## src/rtl/lsu_pkg.sv

```systemverilog
// rtl/lsu_pkg.sv - shared encodings, FSM state type and width constants for the load/store unit
package lsu_pkg;

    localparam int LSU_ADDR_W     = 32;
    localparam int LSU_MEM_ADDR_W = LSU_ADDR_W - 2;

    // req_size encodings; 2'd3 is illegal
    localparam logic [1:0] SZ_B = 2'd0;
    localparam logic [1:0] SZ_H = 2'd1;
    localparam logic [1:0] SZ_W = 2'd2;

    typedef enum logic [2:0] {
        IDLE,
        RD_REQ,
        RD_WAIT,
        WR_REQ,
        RESP
    } lsu_state_t;

endpackage

```

## src/rtl/lsu_lane.sv

```systemverilog
// rtl/lsu_lane.sv - combinational byte/half lane extract+extend for loads and merge for stores
//   size        : access size (SZ_B/SZ_H/SZ_W)
//   addr_lo     : byte offset within the word
//   is_unsigned : zero-extend loads instead of sign-extending
//   rword       : word read from memory
//   wdata       : right-aligned store data
//   ldata       : extended load result
//   mword       : rword with the addressed lane replaced by wdata (word size: wdata)
module lsu_lane
    import lsu_pkg::*;
(
    input  logic [1:0]  size,
    input  logic [1:0]  addr_lo,
    input  logic        is_unsigned,
    input  logic [31:0] rword,
    input  logic [31:0] wdata,
    output logic [31:0] ldata,
    output logic [31:0] mword
);

    logic [31:0] shifted;
    logic [7:0]  bsel;
    logic [15:0] hsel;

    always_comb begin
        shifted = rword >> {addr_lo, 3'b000};
        bsel    = shifted[7:0];
        hsel    = addr_lo[1] ? rword[31:16] : rword[15:0];
        ldata   = rword;
        mword   = wdata;
        case (size)
            SZ_B: begin
                ldata = {{24{~is_unsigned & bsel[7]}}, bsel};
                mword = rword;
                mword[{addr_lo, 3'b000} +: 8] = wdata[7:0];
            end
            SZ_H: begin
                ldata = {{16{~is_unsigned & hsel[15]}}, hsel};
                mword = rword;
                mword[{addr_lo[1], 4'b0000} +: 16] = wdata[15:0];
            end
            default: begin
                ldata = rword;
                mword = wdata;
            end
        endcase
    end

endmodule

```

## src/rtl/lsu_ctrl.sv

```systemverilog
// rtl/lsu_ctrl.sv - load/store controller FSM between core requests and a word-wide memory port
//   Build option: LSU_RMW_EN enables read-modify-write sub-word stores; otherwise they error.
//   clk, rst         : clock, synchronous active-high reset
//   req_*            : core request (valid/ready handshake), latched on acceptance
//   rsp_valid/rdata/err : single-cycle completion, no backpressure
//   mem_req/we/addr/wdata, mem_gnt : memory request held until granted
//   mem_rvalid/rdata : read return, only honoured while waiting for it
module lsu_ctrl
    import lsu_pkg::*;
#(
    parameter int ADDR_W = LSU_ADDR_W
) (
    input  logic              clk,
    input  logic              rst,
    input  logic              req_valid,
    output logic              req_ready,
    input  logic              req_we,
    input  logic [1:0]        req_size,
    input  logic              req_unsigned,
    input  logic [ADDR_W-1:0] req_addr,
    input  logic [31:0]       req_wdata,
    output logic              rsp_valid,
    output logic [31:0]       rsp_rdata,
    output logic              rsp_err,
    output logic              mem_req,
    output logic              mem_we,
    output logic [ADDR_W-3:0] mem_addr,
    output logic [31:0]       mem_wdata,
    input  logic              mem_gnt,
    input  logic              mem_rvalid,
    input  logic [31:0]       mem_rdata
);

`ifdef LSU_RMW_EN
    localparam logic RMW_EN = 1'b1;
`else
    localparam logic RMW_EN = 1'b0;
`endif

    lsu_state_t        state, state_n;
    logic [ADDR_W-1:0] addr_q;
    logic [1:0]        size_q;
    logic              we_q;
    logic              uns_q;
    logic              err_q;
    logic [31:0]       wdata_q;
    logic [31:0]       rdata_q;
    logic              accept;
    logic              req_bad;
    logic [31:0]       ldata;
    logic [31:0]       mword;

    assign accept = req_valid && req_ready;

    // Rejected requests never touch memory: bad size, misalignment, or a
    // sub-word store when the read-modify-write path is not built in.
    assign req_bad = (req_size == 2'd3)
                  || (req_size == SZ_H && req_addr[0])
                  || (req_size == SZ_W && req_addr[1:0] != 2'b00)
                  || (req_we && req_size != SZ_W && !RMW_EN);

    lsu_lane u_lane (
        .size        (size_q),
        .addr_lo     (addr_q[1:0]),
        .is_unsigned (uns_q),
        .rword       (rdata_q),
        .wdata       (wdata_q),
        .ldata       (ldata),
        .mword       (mword)
    );

    // Address only changes on acceptance, so it is stable for the whole request.
    assign mem_addr = addr_q[ADDR_W-1:2];

    always_ff @(posedge clk) begin
        if (rst) begin
            state   <= IDLE;
            addr_q  <= '0;
            size_q  <= SZ_B;
            we_q    <= 1'b0;
            uns_q   <= 1'b0;
            err_q   <= 1'b0;
            wdata_q <= '0;
            rdata_q <= '0;
        end else begin
            state <= state_n;
            if (accept) begin
                addr_q  <= req_addr;
                size_q  <= req_size;
                we_q    <= req_we;
                uns_q   <= req_unsigned;
                err_q   <= req_bad;
                wdata_q <= req_wdata;
            end
            if (state == RD_WAIT && mem_rvalid) begin
                rdata_q <= mem_rdata;
            end
        end
    end

    always_comb begin
        state_n   = state;
        req_ready = 1'b0;
        mem_req   = 1'b0;
        mem_we    = 1'b0;
        mem_wdata = '0;
        rsp_valid = 1'b0;
        rsp_err   = 1'b0;
        rsp_rdata = '0;
        case (state)
            IDLE: begin
                req_ready = 1'b1;
                if (req_valid) begin
                    if (req_bad)                        state_n = RESP;
                    else if (req_we && req_size == SZ_W) state_n = WR_REQ;
                    else                                 state_n = RD_REQ;
                end
            end
            RD_REQ: begin
                mem_req = 1'b1;
                if (mem_gnt) state_n = RD_WAIT;
            end
            RD_WAIT: begin
                // A sub-word store comes through here to fetch the word to merge into.
                if (mem_rvalid) state_n = we_q ? WR_REQ : RESP;
            end
            WR_REQ: begin
                mem_req   = 1'b1;
                mem_we    = 1'b1;
                mem_wdata = mword;
                if (mem_gnt) state_n = RESP;
            end
            RESP: begin
                rsp_valid = 1'b1;
                rsp_err   = err_q;
                rsp_rdata = (err_q || we_q) ? 32'h0 : ldata;
                state_n   = IDLE;
            end
            default: state_n = IDLE;
        endcase
    end

endmodule

```

## config.mk

```make
export PLATFORM = asap7
export DESIGN_NAME = lsu_ctrl
export DESIGN_NICKNAME = d
export VERILOG_FILES = /design/src/rtl/lsu_pkg.sv /design/src/rtl/lsu_lane.sv /design/src/rtl/lsu_ctrl.sv
export SDC_FILE = /design/constraint.sdc
export NUM_CORES = 1
export LEC_CHECK = 0
export ABC_AREA = 1
export BUFFER_PORTS_ARGS = -buffer_cell BUFx4_ASAP7_75t_R
export CORE_UTILIZATION = 44
export CORNER = TC
export CTS_CLUSTER_DIAMETER = 5
export DETAILED_ROUTE_END_ITERATION = 8
export GPL_TIMING_DRIVEN = 0
export PLACE_DENSITY = 0.69
export REMOVE_ABC_BUFFERS = 1
export SLEW_MARGIN = 20
export SYNTH_ARGS = -nofsm -noshare
export SYNTH_HDL_FRONTEND = slang
export SYNTH_SLANG_ARGS = --single-unit
export TNS_END_PERCENT = 20
```

## constraint.sdc

```tcl
# times in ps, capacitances in fF
create_clock -name clk -period 1016 [get_ports clk]
set_input_delay 304.8 -clock clk [delete_from_list [all_inputs] [get_ports clk]]
set_output_delay 304.8 -clock clk [all_outputs]
set_load 0.5 [all_outputs]
```

==> results.tsv, run 1 <==
metric	value	unit
p_int	0.381	mW
drv_slew	0	
timing.fmax	1.15	GHz
drc	0	
drtAntennaViolNets	0	
path_cells	INVx2, NOR2x2, NAND2x1, NAND2x1, OAI21x1, AOI21x1, BUFx4	
grt_overflow	0	
die_h	16.9	um
setup_viol	0	
cellPowerDensity	5420	nW/um^2
final_cell_area	121	um^2
slowest_stage	DFFHQNx2	
start_kind	flop	
grt_max_degree	37	
vias	7511	
drt_first_iter_violations	91	
htreeDepth	3	
placed_cells	1032	
cts_num_sinks	104	
drtPass1Iterations	2	
path_clk_slew	33	ps
n_antenna_cell	0	
ir_drop	0.00159	V
fp-row-count	54	
dieArea	285	um^2
synthCells	796	
dpl.hpwl	1880	um
p_sw	0.276	mW
max-slew-margin-rel	0.419	
maxCapViolCount	0	
fin_worst_skew	5.23	ps
r2r_slack	675	ps
portBuffers	203	
clockBufferDepth	2	
cts_buffers	9	
p_seq_frac	0.373	
r2r_cells	7	
final_cells	1048	
initial_core_util	0.450	
fillers	1174	
grt_pass1_wl	3700	um
synth.distinct_cells	29	
worst_pin_slew	186	ps
viasPerCell	7.17	
crit_type	reg -> out	
grt_usage	0.103	
cts_setup_buffers	0	
final_common_cell	BUFx4	
netlist_area	97.4	um^2
arrival	562	ps
hold_viol_final	0	
ys_seq_area_frac	0.311	
hold_path_class	reg -> reg	
ys_warn_count	1	
core	217	um^2
fp.dieW	16.9	um
area_growth	24.3	%
ys_ff_latch	104	
cp_max_fo	36	
fin_crit	867	ps
place_area	118	um^2
grt_pass1_vias	7002	
drive_gt1_frac	0.335	
pin_count	204	
avgSynthCellArea	0.122	um^2
required	711	ps
p_sw_frac	0.420	
endpoint_kind	output pin	
layout_common_cells	BUFx4 (212), AOI21x1 (180), DFFHQNx1 (102), OAI21x1 (86), INVx1 (80)	
slowest_delay	126	ps
cts_tree	built	
outcome	finished, final reports clean	
gp_congestion	0.580	
nets	1040	
cellLeakagePower	117	nW
wl_per_cell	2.29	um
post-route-period-util	0.853	
cts_root_buf	BUFx4	
comb_power_share	0.489	
whs_path_depth	1	
rsz0062_at_grt	false	
drt-total-wl	2400	um
post_cts_resize_count	0	
path_common_cell	NAND2x1	
clockPowerShare	0.138	
ctsHoldBuffers	0	
clk_latency	69	ps
[Yosys cell counts (all sizes together)]
master	number	area [um^2]
AOI21	180	21.0
DFFHQN	104	30.3
BUF	89	7.09
INV	89	4.10
OAI21	86	10.0
AO21	60	5.25
OA21	51	5.21
NOR2	43	3.94
NAND2	42	3.91
OR3	13	1.14
AOI22	7	1.02
AND2	6	0.525
AO22	6	0.787
AOI221	6	1.22
AND3	5	0.452
NAND3	4	0.773
OA22	4	0.583
OR2	1	0.0875
[power groups by stage]
stage / sequential, mW / clock (mW) / combinational, mW
final: 0.245 / 0.0906 / 0.321
after global routing: 0.248 / 0.0953 / 0.337
after CTS: 0.245 / 0.0918 / 0.323
after detailed placement: 0.251 / 0 / 0.322
after global placement: 0.253 / 0 / 0.312
after floorplan: 0.243 / 0 / 0.238
[per-stage QoR]
step	setup slack [ps]	TNS (ps)	power (mW)	util	hold WS (ps)
global placement	-32.8	-133	0.565	0.527	52.7
CTS	166	0	0.659	0.559	52.2
finish	149	0	0.657	0.559	51.4
detailed placement	248	0	0.573	0.547	52.9
floorplan	133	0	0.481	-	51.6
global route	135	0	0.680	0.559	52.7
[state kept, by name (all words and copies together), names as in the netlist]
| register | flops |
|---|---|
| we_q | 1 |
| size_q | 2 |
| addr_q | 32 |
| rdata_q | 32 |
| err_q | 1 |
| uns_q | 1 |
| state | 3 |
| wdata_q | 32 |
[layer usage]
layer  vias up  part of all wire  GRT usage  wire (um)
M5           2             0.048     0.0360        115
M2        4023              0.38      0.232        920
M3         428              0.44      0.188       1060
M1        2941                 -          -          -
M7           -                 0          0          0
M6           0                 0          0          0
M4         117              0.13     0.0535        303
[critical path: cells and delay by family, from the launching register on]
kind	cells	cell delay (ps)
flip-flops	1	126
AO/OA/AOI/OAI	2	118
AND/OR/NAND/NOR	3	117
buffers and inverters	2	108
[worst paths after layout]
check,start,to
setup / recovery,addr_q[1],rsp_rdata[31]
hold / removal,addr_q[9],addr_q[9]
setup reg to reg,state[1],wdata_q[27]
hold reg to reg,addr_q[9],addr_q[9]
[cell type report]
type / instances / area [um^2] / area share
Clock buffer: 14 / 2.27 / 0.0188
Clock inverter: 2 / 0.437 / 0.00361
Inverter: 89 / 4.16 / 0.0343
Multi-Input combinational cell: 514 / 55.9 / 0.462
Sequential cell: 104 / 30.4 / 0.251
Tap cell: 108 / 3.15 / 0.0260
Timing Repair Buffer: 217 / 24.8 / 0.205
[cells by family after synthesis]
family | share of synthesized area
flip-flops | 0.311
AO/OA/AOI/OAI | 0.463
buffers and inverters | 0.115
AND/OR/NAND/NOR | 0.111
Note: power is estimated with default switching activity, not from simulation.
==> inputs of run 2 (changes only) <==
Settings changed: PLACE_DENSITY 0.69 to default, PLACE_DENSITY_LB_ADDON from default to 0.1.
Clock period 1016 ps to 1030 ps, I/O delays scaled along.
==> run 2 against run 1 <==
  * Non-clock buffer count is 1 lower
  * Via count down 0.17%
  * Setup slack gained 9.9 ps
  * Design area fell by 0.46%
  * Clock power is 15% lower
  * Largest power group unchanged
  * Power decreased by 3.3%
==> results.tsv, run 2 (synthesis results as in run 1) <==
metric	value	unit	change
n_antenna_cell	0		unchanged
crit_path_start	size_q[1]		was addr_q[1]
outcome	finished, final reports clean		unchanged
post-route-period-util	0.845		
drv_slew	0		unchanged
path_clk_slew	34	ps	was 33 ps
fp.dieW	16.9	um	unchanged
cellPowerDensity	5270	nW/um^2	was 5420 nW/um^2
layout_common_cells	BUFx4 (212), AOI21x1 (180), DFFHQNx1 (102), OAI21x1 (86), INVx1 (80)		unchanged
fin_crit	871	ps	
cp_max_fo	19		was 36
area_growth	23.7	%	was 24.3%
worst_slack	159	ps	was 149 ps
dieArea	285	um^2	unchanged
worst_pin_slew	194	ps	was 186 ps
cts_setup_buffers	0		unchanged
max-slew-margin-rel	0.394		was 0.419
hold_path_class	reg -> reg		unchanged
clockBufferDepth	2		unchanged
place_ws	242	ps	was 248 ps
hold_viol_final	0		unchanged
grt_max_degree	37		unchanged
fillers	1179		was 1,174
start_kind	flop		unchanged
drt_first_iter_violations	79		was 91
cellLeakagePower	116	nW	was 117 nW
grt_pass1_wl	3760	um	was 3700 um
nets	1039		was 1,040
grt_overflow	0		unchanged
crit_type	reg -> out		unchanged
r2r-start	state[1]		unchanged
drive_gt1_frac	0.334		was 0.335
core	217	um^2	unchanged
final_util	0.557		was 0.559
ir_drop	0.00178	V	was 0.00159 V
slowest_delay	104	ps	was 126 ps
fp-row-count	54		unchanged
rsz0062_at_grt	false		unchanged
cts_buffers	9		unchanged
clk_latency	69	ps	about the same
ctsHoldBuffers	0		unchanged
hold_ws	51.8	ps	was 51.4 ps
slowest_stage	DFFHQNx2		unchanged
drc	0		unchanged
drt-total-wl	2440	um	was 2400 um
cts_num_sinks	104		unchanged
endpoint_kind	output pin		unchanged
cts_root_buf	BUFx4		unchanged
hp-start	addr_q[23]		was addr_q[9]
arrival	562	ps	about the same
gp_congestion	0.584		was 0.580
dpl.hpwl	1910	um	was 1880 um
die_h	16.9	um	unchanged
htreeDepth	3		unchanged
required	721	ps	was 711 ps
vias	7498		was 7,511
final_common_cell	BUFx4		unchanged
path_common_cell	NOR2x1		was NAND2x1
setup_viol	0		unchanged
portBuffers	203		unchanged
grt_usage	0.104		was 0.103
wl_per_cell	2.33	um	was 2.29 um
maxCapViolCount	0		unchanged
reg_top3	addr_q (32), rdata_q (32), wdata_q (32)		unchanged
drtAntennaViolNets	0		unchanged
pin_count	204		unchanged
fin_worst_skew	5.20	ps	was 5.23 ps
fin_tns_setup	0	ps	unchanged
drtPass1Iterations	4		was 2
viasPerCell	7.16		was 7.17
initial_core_util	0.450		unchanged
timing.fmax	1.15	GHz	
post_cts_resize_count	0		unchanged
cts_tree	built		unchanged
path_cells	BUFx16f, INVx2, BUFx12, NOR2x1, NOR2x1, INVx1, AO21x1, AOI21x1, BUFx4		was INVx2, NOR2x2, NAND2x1, NAND2x1, OAI21x1, AOI21x1, BUFx4
grt_pass1_vias	7406		was 7,002
run 2: layout make-up:
class                   instances  area [um^2]  share of cell area
flip-flops and latches        104         30.4               0.252
clock inverters                 5        0.714             0.00593
well taps                     108         3.15              0.0261
inverters                      89         4.16              0.0345
clock buffers                  11         1.56              0.0129
multi-input cells             514         55.9               0.464
repair buffers                216         24.7               0.205
run 2: layer usage:
metal  vias to the layer above  track usage  wire [um]
M4                         129       0.0432        259
M1                        2939            -          -
M7                           -            0          0
M6                           0            0          0
M2                        3983        0.221        893
M5                           2       0.0384        130
M3                         445        0.204       1150
run 2: where the power goes:
group	internal [mW]	total, mW	switching (mW)
registers	0.188	0.241	0.0527
clock network	0.0326	0.0768	0.0442
logic	0.141	0.318	0.177
run 2: worst max-delay path, delay by kind of cell, from the launching register on:
family	cells	cell delay, ps
flops	1	104
buf+inv	5	222
simple gates	2	109
compound gates	2	50
run 2: path summary, 6_finish.rpt:
path	cells after the start	slack, ps	to
hold reg to reg	1	52	addr_q[23]
setup / recovery	9	159	mem_wdata[2]
hold / removal	1	52	addr_q[23]
setup reg to reg	7	681	wdata_q[10]
run 2: through the flow:
step                      cells  power, mW  area (um^2)
after floorplan             707      0.474         90.3
after global placement     1018      0.555          114
after detailed placement   1031      0.565          118
after CTS                  1047      0.638          121
after global routing       1047      0.657          121
final                      1047      0.635          121
==> inputs of run 3 (changes only) <==
Clock period 1030 ps to 715 ps, I/O delays scaled along.
==> run 3 against run 2 <==
  * Routed wire length down 0.37%
  * Clock skew fell by 0.10 ps
  * Clock-buffer cell count is the same
  * Clock power grew 45%
  * Cell count rose by 0.29%
  * Power is 45% higher
  * Largest cell class unchanged
==> results.tsv, run 3 (synthesis results as in run 1) <==
metric	value	unit	change
slowest_stage	DFFHQNx3		was DFFHQNx2
hold_path_class	reg -> reg		unchanged
crit_family	flip-flops		was buffers and inverters
cp.depth	8		was 9
clockBufferDepth	2		unchanged
maxCapViolCount	0		unchanged
pin_count	204		unchanged
nets	1042		was 1,039
path_cells	INVx2, NOR2x2, NAND2x1, NAND2x1, OAI21x1, BUFx6f, AOI21x1, BUFx4		was BUFx16f, INVx2, BUFx12, NOR2x1, NOR2x1, INVx1, AO21x1, AOI21x1, BUFx4
fin_crit	692	ps	
endpoint_kind	output pin		unchanged
drc	0		unchanged
drt_first_iter_violations	89		was 79
max-slew-margin-rel	0.441		was 0.394
cts_buffers	9		unchanged
final_util	0.559		was 0.557
drtAntennaViolNets	0		unchanged
worst_pin_slew	179	ps	was 194 ps
hold_ws	51.8	ps	about the same
core	217	um^2	unchanged
dpl.hpwl	1910	um	unchanged
die_h	16.9	um	unchanged
whs_path_depth	1		unchanged
slowest_delay	123	ps	was 104 ps
grt_overflow	0		unchanged
initial_core_util	0.450		unchanged
clk_latency	69	ps	about the same
post-route-period-util	0.968		
area_growth	24.2	%	was 23.7%
cts_root_buf	BUFx4		unchanged
drive_gt1_frac	0.338		was 0.334
ir_drop	0.00256	V	was 0.00178 V
hp-start	addr_q[23]		unchanged
cellLeakagePower	117	nW	was 116 nW
fp.dieW	16.9	um	unchanged
crit_type	reg -> out		unchanged
timing.rr.end	wdata_q[10]		unchanged
hold_viol_final	0		unchanged
n_antenna_cell	0		unchanged
cp_max_fo	36		was 19
drtPass1Iterations	4		unchanged
placed_cells	1031		unchanged
reg_top3	addr_q (32), rdata_q (32), wdata_q (32)		unchanged
holdPathEnd	addr_q[23]		unchanged
path_buf_inv	3		was 5
gp_congestion	0.584		unchanged
cts_num_sinks	104		unchanged
cts_tree	built		unchanged
rsz0062_at_grt	false		unchanged
cellPowerDensity	7590	nW/um^2	was 5270 nW/um^2
fp-row-count	54		unchanged
ctsHoldBuffers	0		unchanged
total_power	0.919	mW	was 0.635 mW
outcome	finished, final reports clean		unchanged
start_kind	flop		unchanged
drv_slew	0		unchanged
final_cells	1050		was 1,047
dieArea	285	um^2	unchanged
path_common_cell	NAND2x1		was NOR2x1
required	500	ps	was 721 ps
grt_max_degree	37		unchanged
portBuffers	203		unchanged
grt_pass1_wl	3760	um	about the same
final_common_cell	BUFx4		unchanged
path_clk_slew	34	ps	about the same
setup_viol	0		unchanged
layout_common_cells	BUFx4 (212), AOI21x1 (180), DFFHQNx1 (102), OAI21x1 (86), INVx1 (80)		unchanged
wl_per_cell	2.31	um	was 2.33 um
arrival	478	ps	was 562 ps
fin_worst_skew	5.10	ps	was 5.20 ps
timing.fmax	1.44	GHz	
grt_pass1_vias	7423		was 7,406
grt_usage	0.104		about the same
drt-total-wl	2430	um	was 2440 um
fin_tns_setup	0	ps	unchanged
vias	7474		was 7,498
r2r_cells	7		unchanged
r2r-start	state[1]		unchanged
r2r_slack	370	ps	was 681 ps
htreeDepth	3		unchanged
viasPerCell	7.12		was 7.16
## run 3: changes by cell type in the layout (fill, tap and decap cells not counted), sizes merged
cell and delta:
BUF +3
## run 3: what timing repair did
item / 4_1_cts / 5_1_grt
pin swaps: 1 / 0
gates resized for setup: 1 / 2
setup buffers: 3 / 0
endpoints found under the setup margin: 33 / 22
## run 3: area by class of cell
cell class,instances,area [um^2]
Clock inverter,5,0.714
Sequential cell,104,30.4
Tap cell,108,3.15
Inverter,89,4.17
Timing Repair Buffer,219,25.1
Clock buffer,11,1.56
Fill cell,1179,95.5
Multi-Input combinational cell,514,56.0
## run 3: routing by layer
layer	vias to the layer above	routed length, um	global-route usage
M1	2945	-	-
M2	3974	892	0.221
M3	419	1140	0.204
M4	134	261	0.0432
M5	2	133	0.0384
M6	0	0	0
M7	-	0	0
## run 3: worst max path at each step
stage / from / slack (ps) / endpoint
final: addr_q[1] / 23 / rsp_rdata[20]
after global routing: size_q[0] / 6 / mem_wdata[2]
after CTS: addr_q[1] / 13 / rsp_rdata[20]
after detailed placement: size_q[1] / 21 / mem_wdata[2]
after global placement: size_q[1] / -248 / mem_wdata[2]
after floorplan: size_q[1] / -77 / mem_wdata[2]
## run 3: per-stage QoR
| stage | worst slack (ps) | cell area, um^2 |
|---|---|---|
| after floorplan | -77.4 | 90.3 |
| after global placement | -248 | 114 |
| after detailed placement | 21.3 | 118 |
| after CTS | 12.5 | 121 |
| after global routing | 5.83 | 121 |
| final | 22.8 | 121 |
## run 3: power by group
group | switching, mW | total, mW | internal [mW]
clock | 0.0639 | 0.111 | 0.0470
combinational | 0.258 | 0.464 | 0.206
sequential | 0.0728 | 0.344 | 0.271
